--- src/rtl/regfile_pkg.sv ---
// Shared types and default sizing for the multi-port register file.
// Latency: n/a (types and constants only).
// Backpressure: n/a.
package regfile_pkg;

  localparam int REGFILE_DATA_W   = 24;
  localparam int REGFILE_NUM_REGS = 16;

  // CLEAR is the reset state; IDLE is normal operation.
  typedef enum logic [0:0] {
    IDLE  = 1'b0,
    CLEAR = 1'b1
  } rf_state_t;

endpackage

--- src/rtl/regfile_clr_fsm.sv ---
// Clear engine: walks clr_idx from 1 to NUM_REGS-1, one register per cycle.
// Latency: busy is a registered state decode; wr_rdy is combinational.
// Backpressure: wr_rdy drops while clearing and in the cycle a clear is requested.
//
// Ports:
//   clk, rst  : clock, synchronous active-high reset (reset starts a clear)
//   clr_req   : one-cycle clear request, honoured only in IDLE
//   clr_last  : clr_idx currently addresses the highest register
//   state     : current FSM state
//   clr_idx   : register being zeroed this cycle while in CLEAR
//   busy      : high while in CLEAR
//   wr_rdy    : writes are accepted this cycle
module regfile_clr_fsm
  import regfile_pkg::*;
#(
  parameter int ADDR_W = 4
) (
  input  logic              clk,
  input  logic              rst,
  input  logic              clr_req,
  input  logic              clr_last,
  output rf_state_t         state,
  output logic [ADDR_W-1:0] clr_idx,
  output logic              busy,
  output logic              wr_rdy
);

  rf_state_t         state_q, state_d;
  logic [ADDR_W-1:0] clr_idx_q, clr_idx_d;
  logic              busy_q, busy_d;

  always_comb begin
    state_d   = state_q;
    clr_idx_d = clr_idx_q;
    busy_d    = busy_q;
    case (state_q)
      CLEAR: begin
        // clr_req is ignored here: an in-progress clear never restarts.
        if (clr_last) begin
          state_d = IDLE;
          busy_d  = 1'b0;
        end else begin
          clr_idx_d = clr_idx_q + ADDR_W'(1);
        end
      end
      default: begin
        if (clr_req) begin
          state_d   = CLEAR;
          clr_idx_d = ADDR_W'(1);
          busy_d    = 1'b1;
        end
      end
    endcase
  end

  always_ff @(posedge clk) begin
    if (rst) begin
      state_q   <= CLEAR;
      clr_idx_q <= ADDR_W'(1);
      busy_q    <= 1'b1;
    end else begin
      state_q   <= state_d;
      clr_idx_q <= clr_idx_d;
      busy_q    <= busy_d;
    end
  end

  assign state   = state_q;
  assign clr_idx = clr_idx_q;
  assign busy    = busy_q;
  // A clear request in the same cycle as a write wins over the write.
  assign wr_rdy  = (state_q == IDLE) && !clr_req;

endmodule

--- src/rtl/regfile_mp.sv ---
// Parametrised register file, 1 write port and NUM_RD combinational read ports, R0 = 0.
// Latency: reads zero-cycle; writes visible next cycle (same cycle with REGFILE_BYPASS_EN).
// Backpressure: wr_rdy low while the clear engine runs or a clear is requested; dropped writes are lost.
//
// Optional feature macro: REGFILE_BYPASS_EN (accepted write data forwarded to matching read ports).
//
// Ports:
//   clk, rst          : clock, synchronous active-high reset (reset clears the array)
//   clr_req           : one-cycle request to zero all registers
//   busy              : clear engine running; all reads return 0
//   wr_rdy            : write accepted this cycle
//   wr_en/addr/data   : write port; address 0 and out-of-range addresses are discarded
//   rd_addr / rd_data : packed read ports, port k at [k*ADDR_W +: ADDR_W] / [k*DATA_W +: DATA_W]
module regfile_mp
  import regfile_pkg::*;
#(
  parameter int DATA_W   = REGFILE_DATA_W,
  parameter int NUM_REGS = REGFILE_NUM_REGS,
  parameter int ADDR_W   = $clog2(NUM_REGS),
  parameter int NUM_RD   = 2
) (
  input  logic                     clk,
  input  logic                     rst,
  input  logic                     clr_req,
  output logic                     busy,
  output logic                     wr_rdy,
  input  logic                     wr_en,
  input  logic [ADDR_W-1:0]        wr_addr,
  input  logic [DATA_W-1:0]        wr_data,
  input  logic [NUM_RD*ADDR_W-1:0] rd_addr,
  output logic [NUM_RD*DATA_W-1:0] rd_data
);

  rf_state_t         state;
  logic [ADDR_W-1:0] clr_idx;
  logic              clr_last;
  logic              wr_in_range;
  logic              wr_fire;

  // R0 has no storage.
  logic [DATA_W-1:0] mem_q [1:NUM_REGS-1];
  logic [DATA_W-1:0] mem_d [1:NUM_REGS-1];

  assign clr_last = (clr_idx == ADDR_W'(NUM_REGS - 1));

  regfile_clr_fsm #(
    .ADDR_W (ADDR_W)
  ) u_clr_fsm (
    .clk      (clk),
    .rst      (rst),
    .clr_req  (clr_req),
    .clr_last (clr_last),
    .state    (state),
    .clr_idx  (clr_idx),
    .busy     (busy),
    .wr_rdy   (wr_rdy)
  );

  // One extra bit so the compare stays meaningful when NUM_REGS is a power of two.
  assign wr_in_range = ({1'b0, wr_addr} < (ADDR_W + 1)'(NUM_REGS));
  assign wr_fire     = wr_en && wr_rdy && (wr_addr != '0) && wr_in_range;

  always_comb begin
    for (int i = 1; i < NUM_REGS; i++) begin
      mem_d[i] = mem_q[i];
      if ((state == CLEAR) && (clr_idx == ADDR_W'(i))) begin
        mem_d[i] = '0;
      end else if (wr_fire && (wr_addr == ADDR_W'(i))) begin
        mem_d[i] = wr_data;
      end
    end
  end

  // Contents are not reset: the clear engine zeroes them after reset.
  always_ff @(posedge clk) begin
    mem_q <= mem_d;
  end

  for (genvar k = 0; k < NUM_RD; k++) begin : g_rd
    logic [ADDR_W-1:0] ra;
    logic [DATA_W-1:0] rv;

    assign ra = rd_addr[k*ADDR_W +: ADDR_W];

    always_comb begin
      // Address 0 and out-of-range addresses match no entry and read 0.
      rv = '0;
      for (int i = 1; i < NUM_REGS; i++) begin
        if (ra == ADDR_W'(i)) rv = mem_q[i];
      end
`ifdef REGFILE_BYPASS_EN
      // wr_fire already excludes R0, out-of-range and busy.
      if (wr_fire && (ra == wr_addr)) rv = wr_data;
`endif
      // The array is logically zero for the whole clear.
      if (busy) rv = '0;
    end

    assign rd_data[k*DATA_W +: DATA_W] = rv;
  end

endmodule

--- config.mk ---
export PLATFORM = asap7
export DESIGN_NAME = regfile_mp
export DESIGN_NICKNAME = d
export VERILOG_FILES = /design/src/rtl/regfile_pkg.sv /design/src/rtl/regfile_clr_fsm.sv /design/src/rtl/regfile_mp.sv
export SDC_FILE = /design/constraint.sdc
export NUM_CORES = 1
export LEC_CHECK = 0
export ABC_AREA = 1
export BUFFER_PORTS_ARGS = -buffer_cell BUFx2_ASAP7_75t_R
export CORE_MARGIN = 1.2
export CORE_UTILIZATION = 63
export CORNER = TC
export DETAILED_ROUTE_END_ITERATION = 16
export HOLD_SLACK_MARGIN = 10.0
export PLACE_DENSITY = 0.81
export SLEW_MARGIN = 20
export SYNTH_ARGS = -nofsm -noshare
export SYNTH_HDL_FRONTEND = slang
export SYNTH_SLANG_ARGS = --single-unit
--- constraint.sdc ---
# times in ps, capacitances in fF
create_clock -name clk -period 370 [get_ports clk]
set_input_delay 74 -clock clk [delete_from_list [all_inputs] [get_ports clk]]
set_output_delay 74 -clock clk [all_outputs]
set_load 5 [all_outputs]
==> results of run 1 <==
## registers in the layout (all words and copies together) (netlist names)
signal	cells
u_clr_fsm.busy	1
u_clr_fsm.clr_idx	4
u_clr_fsm.state	1
mem_q	360
## metal layers
metal | GRT usage (%) | vias up
M7 | 0 | -
M6 | 0 | 0
M5 | 1.734 | 0
M1 | - | 10400
M3 | 29.96 | 2326
M4 | 2.759 | 160
M2 | 35.31 | 15350
## where the power goes
part	switching [mW]	internal [mW]
logic	0.321	0.310
clock network	0.436	0.469
registers	0.124	1.40
## final cells by class
class	count	area, sq um	area share (%)
inverter	393	18.85	4.732
timing repair buffer	339	39.56	9.928
multi-input combinational	2043	219.4	55.06
tap	176	5.132	1.288
clock inverter	9	0.7873	0.1976
sequential	366	106.7	26.79
clock buffer	28	7.975	2.002
## critical path: stages
cell and delay [ps]:
BUFx4f 18, NOR2x2 18, BUFx6f 24, BUFx6f 19, BUFx16f 20, NAND3x1 11, NAND2x1 20, NOR2x1 14
NAND2x1 19, AOI21x1 15, AOI21x1 16, OAI21x1 15, AOI21x1 14, BUFx3 25
## final timing paths
kind	slack, ps	endpoint	depth (start not counted)
max	-36	rd_data[16]	14
max reg2reg	13	mem_q[247]	5
min	14	mem_q[146]	2
min reg2reg	69	mem_q[122]	2
## repair_timing
item	in CTS	in global routing
resized for setup	191	28
hold endpoints to repair	3	0
setup buffers	46	14
gates cloned	13	1
pin swaps	95	79
hold buffers	1	0
endpoints found under the setup margin	48	48
## cells by family (layout without fill, tap and decap cells)
group	after synthesis	count (layout)	synth area share, %
AND/OR/NAND/NOR	915	915	26.27
flip-flops	366	366	28.98
buffers and inverters	673	769	11.71
AO/OA/AOI/OAI	1128	1128	33.04
## placed cells by master, fill, tap and decap left out, types with 89 or more instances in the layout
| master | synthesis | final |
|---|---|---|
| NAND3x1 | 191 | 188 |
| DFFHQNx1 | 366 | 366 |
| INVx1 | 378 | 298 |
| AO21x1 | 262 | 262 |
| NAND2x1 | 326 | 323 |
| BUFx3 | 48 | 171 |
| INVx2 | 10 | 89 |
| BUFx6f | 7 | 96 |
| AOI21x1 | 384 | 384 |
| OA21x2 | 264 | 264 |
| OA211x2 | 122 | 122 |
| NOR2x1 | 198 | 194 |
| OR3x1 | 90 | 89 |
## stage by stage
step	utilization (%)	worst slack, ps	area (sq um)	TNS [ps]	cells
after floorplan	-	-4.706	369.7	-75.07	3082
after global placement	65.77	-37.18	376.4	-1594	3243
after detailed placement	65.77	-40.15	376.4	-1747	3243
after CTS	69.19	-28.56	395.9	-1142	3340
after global routing	69.62	-41.05	398.4	-1662	3354
final	69.62	-36.43	398.4	-1224	3354
==> summary.md, run 1 <==
| Metric | Value |
|---|---|
| TritonCTS clock tree | done |
| Synth warn | 1 |
| Antenna-violating nets left | 0 |
| Tot Pwr | 3.058 mW |
| Clock Tree Buf Depth | 3 |
| CTS H-tree depth | 1 |
| Final hold violations | 0 |
| Clock skew | approximately 9 ps |
| N_diodes | 0 |
| Die H | 26.58 um |
| Syn Nets | 3,122 |
| Hold Path Origin | wr_data[2] |
| CP endpoint kind | output pin |
| Final setup violation count | 48 |
| First-pass GRT wire length | 13.34 mm |
| Post-Syn Area | 368.3 sq um |
| Max_cap viols | 0 |
| PD cells | 7674 nW/um^2 |
| Max VDD drop | 4.013 mV |
| RSZ-0062 raised after global routing | true |
| Flops & latches, synth | 366 |
| CP Launch Type | input port |
| Largest net degree at the start of global routing | 73 |
| GR Overflow Total | 0 |
| Hold Slack | 14.42 ps |
| Final net count | approximately 3,200 |
| Arrival time worst endpoint | 332 ps |
| Critical Path Source | rd_addr[3] |
| M4 wire length | between 1 and 1.5 mm |
| Area delta synth->final | 8.179% |
| Required time worst endpoint | 296 ps |
| Status | finished with violations |
| Max Fclk | 2460 MHz |
| Top cells by area, synth | DFFHQNx1, AOI21x1, NAND3x1 |
| M2 wire length | 3.086 mm |
| Clock transition at path regs | approximately 23 ps |
| # port buffers | 89 |
| FILL cells | around 2,600 |
| Vias per cell | between 8 and 9 |
| Worst rel slew slack | 42.00% |
| Setup slack after layout | -36.43 ps |
| 1st-iter DRT viols | 598 |
| Drt drc | 0 |
| Worst skew pair latency | between 90 and 100 ps |
| Row cnt | 88 |
| Yosys top cell area share | 28.98% |
| Count leader, synth | AOI21x1 |
| Die width | about 27 um |
| List of most frequent post-synthesis cells | AOI21x1, INVx1, DFFHQNx1 |
| Initial Util | about 64% |
| Drt pass-1 iters | 6 |
| Cell taking the most area after synthesis | DFFHQNx1 |
| R2r startpoint | u_clr_fsm.state |
| Number of global-route vias before repair | 24,590 |
| Fraction of layout instances using a drive strength above 1 | 28.38% |
| DRT Wirelength | 8.761 mm |
| Core ar. | approximately 570 sq um |
| Tmin final | 406.4 ps |
| GRT Util Overall | between 10% and 20% |
| Violated checks | setup timing |
| Most used flip-flop cell after synthesis | DFFHQNx1 |
| CTS Sinks | 366 |
| WL per Instance | 2.612 um |
| Placer Congestion | 0.6249 |
| CP Class | in2out |
| Syn avg cell area | 0.1195 sq um |
| CTS Buf Count | 21 |
| Leakage | 423.9 nW |
| Register area share after synthesis | 28.98% |
| Ys async rst share | 0% |
| Crit Path Max Fanout | 7 |
| Worst slew pin tran | 185.6 ps |
| Min-Delay Path Class | in2reg |
| Mapped Cells | 3,082 |
| Final Cycle Share | 109.8% |
| M3 routed WL | between 4 and 5 mm |
| # IOs | 90 |
| Die footprint | 706.4 sq um |
| Fin. max-slew vios | 0 |
| Vias | 28,240 |
| Detailed placer's ending HPWL | about 6.4 mm |
| Root Driver | BUFx8 |
| Netlist cell types | 40 |
| Highest routed layer | M5 |
Power figures use the tool's default switching activity.
==> run 2, diff against run 1 <==
Settings changed: RECOVER_POWER from default to 25, SKIP_LAST_GASP from default to 1.
==> summary.md, run 2 (synthesis results as in run 1) <==
| Metric | Value |
|---|---|
| Cell area after layout | ~400 sq um |
| Dpl cell area | between 300 and 400 sq um |
| Tmin final | 402.8 ps |
| Violated checks | setup timing |
| Clock Tree Buf Depth | 3 |
| Drt drc | 0 |
| Reg2Reg Depth | 9 |
| Worst rel slew slack | 42.10% |
| Die footprint | approximately 710 sq um |
| M4 wire length | 1.163 mm |
| Hold Path Origin | wr_data[2] |
| Core ar. | about 570 sq um |
| Tot Pwr | ~3 mW |
| Pint | between 2 and 2.5 mW |
| Clock skew | 9.881 ps |
| Fin. max-slew vios | 0 |
| Detailed placer's ending HPWL | 6.378 mm |
| CP endpoint kind | output pin |
| CP Launch Type | flop |
| M3 routed WL | 4.325 mm |
| Arrival time worst endpoint | 329 ps |
| Min-Delay Path Class | in2reg |
| Status | finished with violations |
| PD cells | 7677 nW/um^2 |
| DRT Wirelength | about 8.8 mm |
| CTS H-tree depth | 1 |
| Die width | 26.58 um |
| Antenna-violating nets left | 0 |
| Reg2reg end | mem_q[320] |
| M2 wire length | 3.136 mm |
| CTS Buf Count | 21 |
| Worst skew pair latency | approximately 95 ps |
| Leakage | 422.9 nW |
| Die H | 26.58 um |
| Hold Slack | 14.43 ps |
| Root Driver | BUFx8 |
| Net Switching | ~0.88 mW |
| Fraction of power spent switching nets | 28.77% |
| # IOs | 90 |
| Crit Path Max Fanout | 2 |
| Worst slew pin tran | 185.3 ps |
| Setup slack after layout | -32.78 ps |
| Drt pass-1 iters | 7 |
| GR Overflow Total | 0 |
| Number of global-route vias before repair | 24,590 |
| Max Fclk | 2483 MHz |
| Max VDD drop | between 4 and 5 mV |
| Area delta synth->final | 8.072% |
| Commonest non-fill, non-tap cell in the layout | AOI21x1 |
| Required time worst endpoint | slightly below 300 ps |
| N_diodes | 0 |
| Final hold violations | 0 |
| Sequential Power Share | 49.8% |
| Clock share of power | 29.6% |
| GRT Util Overall | between 10% and 20% |
| Max reg flops | 360 |
| R2r startpoint | u_clr_fsm.state |
| CTS Sinks | 366 |
| WL per Instance | ~2.6 um |
| Most frequent cells in the layout | AOI21x1, DFFHQNx1, NAND2x1 |
| Placer Congestion | 0.6249 |
| WHS Path Cells | 2 |
| CP Class | reg2out |
| Vias per cell | 8.428 |
| Vias | 28,270 |
| RSZ-0062 raised after global routing | true |
| Gate power share | 20.6% |
| # port buffers | between 80 and 90 |
| First-pass GRT wire length | 13.34 mm |
| WHS Endpoint | mem_q[146] |
| Row cnt | 88 |
| R2r setup slk | -12 ps |
| Fraction of layout instances using a drive strength above 1 | 28.19% |
| Initial Util | about 64% |
| Largest net degree at the start of global routing | 73 |
| Clock transition at path regs | 23 ps |
| Final net count | 3,204 |
| Max_cap viols | 0 |
| Final Cycle Share | 108.9% |
| Largest Register | mem_q |
| 1st-iter DRT viols | approximately 580 |
| TritonCTS clock tree | done |
| Final setup violation count | 140 |
run 2: changes by cell type in the layout (fill, tap and decap cells not counted), moves of 2 or more:
cell / before / now
NOR2x2: 13 / 11
BUFx2: 36 / 39
INVx1: 298 / 301
NOR2x1: 194 / 196
INVx2: 89 / 86
BUFx3: 171 / 168
run 2: per-stage QoR:
| stage | instances | setup WS (ps) | utilization [%] | setup TNS, ps |
|---|---|---|---|---|
| floorplan | 3082 | -4.706 | - | -75.07 |
| global placement | 3243 | -37.18 | 65.77 | -1594 |
| detailed placement | 3243 | -40.15 | 65.77 | -1747 |
| CTS | 3340 | -28.77 | 69.17 | -1152 |
| global route | 3354 | -41.05 | 69.56 | -2853 |
| finish | 3354 | -32.78 | 69.56 | -1617 |
run 2: worst max-delay path, stage by stage, from the launching register on:
cell and delay (ps):
DFFHQNx1 59, INVx2 18, NAND3x1 14, NAND2x1 16, NOR2x1 14, NAND2x1 20, AOI21x1 14, AOI21x1 17
OAI21x1 15, AOI21x1 17, BUFx3 26
run 2: power groups by stage:
stage | logic, mW | registers (mW) | clock network, mW
3_5_place_dp | 0.600 | 1.56 | 0
2_1_floorplan | 0.529 | 1.55 | 0
6_report | 0.630 | 1.52 | 0.904
5_1_grt | 0.654 | 1.53 | 0.931
3_3_place_gp | 0.589 | 1.56 | 0
4_1_cts | 0.621 | 1.52 | 0.904
run 2: worst max-delay path by stage:
stage | start | endpoint | slack [ps] | cells after the start
floorplan | rd_addr[4] | rd_data[30] | -5 | 13
global placement | rd_addr[0] | rd_data[13] | -37 | 12
detailed placement | rd_addr[6] | rd_data[30] | -40 | 13
CTS | mem_q[341] | rd_data[5] | -29 | 10
global route | mem_q[349] | rd_data[37] | -41 | 10
finish | mem_q[349] | rd_data[13] | -33 | 10
run 2: final cells by class:
cell class,count,area [sq um]
Timing Repair Buffer,339,39.40
Inverter,393,18.81
Multi-Input combinational cell,2043,219.2
Fill cell,2600,174.2
Sequential cell,366,106.7
Clock inverter,9,0.7873
Clock buffer,28,7.975
Tap cell,176,5.132
run 2: what timing repair did:
action / 4_1_cts / 5_1_grt
pin swaps: 89 / 67
setup buffers: 46 / 14
setup endpoints to repair: 48 / 48
hold endpoints to repair: 3 / 0
hold buffers: 1 / 0
gates resized for setup: 188 / 27
gates cloned: 13 / 1
run 2: layer usage:
layer	part of all wire [%]	up-vias	global-route usage, %
M1	-	10400	-
M2	36	15460	35.32
M3	49	2255	29.98
M4	13	147	2.754
M5	1.6	2	1.700
M6	0.023	0	0
M7	0	-	0
==> run 3, diff against run 2 <==
Settings changed: TNS_END_PERCENT from default to 10.
==> summary.md, run 3 (synthesis results as in run 1) <==
| Metric | Value |
|---|---|
| Status | finished with violations |
| Violated checks | setup timing |
| Max VDD drop | ~4.9 mV |
| CP Cell Sequence | BUFx3 > BUFx6f > NOR2x2 > BUFx12f > NAND3x1 > NAND2x1 > NOR2x1 > NAND2x1 > AOI21x1 > AOI21x1 > OAI21x1 > AOI21x1 > BUFx3 |
| Clock transition at path regs | 19 ps |
| TritonCTS clock tree | done |
| Die footprint | 706.4 sq um |
| Net Switching | just under 0.9 mW |
| Final hold violations | 0 |
| Hold Slack | 17.20 ps |
| Initial Util | 64.36% |
| Clock share of power | 30.5% |
| Placer Congestion | 0.6297 |
| Tmin final | around 410 ps |
| Drt pass-1 iters | 4 |
| Crit Path Max Fanout | 25 |
| Area of the multi-input gates | 222.0 sq um |
| Die H | 26.58 um |
| Critical path buffers and inverters | 4 |
| Final Cycle Share | 111.8% |
| 1st-iter DRT viols | 676 |
| GRT Util Overall | 14.73% |
| Drt drc | 0 |
| Antenna-violating nets left | 0 |
| Min-Delay Path Class | in2reg |
| Largest Register | mem_q |
| PD cells | 7789 nW/um^2 |
| Vias | 28,240 |
| CP Launch Type | input port |
| Tot Pwr | 3.106 mW |
| Detailed placer's ending HPWL | 6.485 mm |
| CP endpoint kind | output pin |
| Sequential Power Share | 49.0% |
| CTS Sinks | ~370 |
| Worst slew pin tran | between 150 and 200 ps |
| Worst skew pair latency | roughly 95 ps |
| Final setup violation count | 70 |
| Required time worst endpoint | 296 ps |
| Final net count | between 3,000 and 4,000 |
| Gate power share | 20.5% |
| Fin. max-slew vios | 0 |
| WL per Instance | 2.672 um |
| CTS Buf Count | 21 |
| CP peak stage delay | 27 ps |
| Util after Layout | a little over two thirds |
| Max_cap viols | 0 |
| GR Overflow Total | 0 |
| Pint | 2.228 mW |
| Commonest non-fill, non-tap cell in the layout | AOI21x1 |
| Fraction of layout instances using a drive strength above 1 | a little over a quarter |
| Area delta synth->final | 8.258% |
| RSZ-0062 raised after global routing | true |
| FILL cells | 2,544 |
| Worst path top cell family by delay | buffers and inverters |
| N_diodes | 0 |
| Max reg flops | 360 |
| Row cnt | 88 |
| Clock Tree Buf Depth | 3 |
| Vias per cell | 8.449 |
| Clock skew | around 10 ps |
| Critical-path top delay cell | NAND3x1 |
| Max Fclk | ~2400 MHz |
| # port buffers | approximately 90 |
| FF+latch area | 106.7 sq um |
| Die width | 26.58 um |
| Leakage | 417.2 nW |
| Core ar. | 572.2 sq um |
| Worst rel slew slack | 38.51% |
| # IOs | 90 |
| Most frequent cells in the layout | AOI21x1, DFFHQNx1, INVx1 |
| Fraction of power spent switching nets | between 20 and 30% |
| CP Class | in2out |
| Largest net degree at the start of global routing | 49 |
| Number of global-route vias before repair | approximately 25,000 |
| DRT Wirelength | between 8 and 9 mm |
| Setup slack after layout | -43.55 ps |
| CTS H-tree depth | 1 |
| Arrival time worst endpoint | 340 ps |
| Root Driver | BUFx8 |
| Most used cell, CP | AOI21x1 |
| First-pass GRT wire length | 13.53 mm |
| Setup tns final | -1599 ps |
-- run 3: per-stage QoR --
step	cell area, sq um	worst slack, ps	std cells
final	398.7	-43.55	3342
after global placement	376.7	-38.14	3248
after floorplan	369.3	-4.706	3082
after detailed placement	376.7	-41.80	3248
after global routing	398.7	-45.88	3342
after CTS	397.0	-29.47	3340
-- run 3: timing repair --
item                       4_1_cts  5_1_grt
gates resized for setup        161       21
hold endpoints to repair         3        0
hold buffers                     1        0
setup endpoints to repair       48       48
cloned                          15        1
setup buffers                   38        1
pin swaps                       33       20
-- run 3: path summary, 6_finish.rpt --
path / depth (start not counted) / from / to / slack [ps]
hold reg to reg: 2 / mem_q[296] / mem_q[296] / 66
setup / recovery: 13 / rd_addr[0] / rd_data[20] / -44
setup reg to reg: 9 / u_clr_fsm.state / mem_q[339] / -5
hold / removal: 2 / wr_data[19] / mem_q[43] / 17
-- run 3: metal layers --
layer / up-vias / global-route usage [%] / wire (um)
M1: 10360 / - / -
M2: 15280 / 35.25 / 3067
M3: 2394 / 30.43 / 4384
M4: 202 / 3.254 / 1264
M5: 0 / 2.459 / 212
M6: 0 / 0 / 0
M7: - / 0 / 0
-- run 3: final cells by class --
class | instances | area share, %
Inverter | 393 | 4.549
Timing Repair Buffer | 326 | 9.362
Clock inverter | 3 | 0.07314
Clock buffer | 35 | 2.286
Multi-Input combinational cell | 2043 | 55.68
Tap cell | 176 | 1.287
Sequential cell | 366 | 26.77
-- run 3: power groups by stage --
stage	sequential (mW)	clock, mW	combinational [mW]
finish	1.52	0.947	0.636
global route	1.53	0.975	0.659
CTS	1.52	0.945	0.624
detailed placement	1.56	0	0.600
global placement	1.56	0	0.588
floorplan	1.55	0	0.527
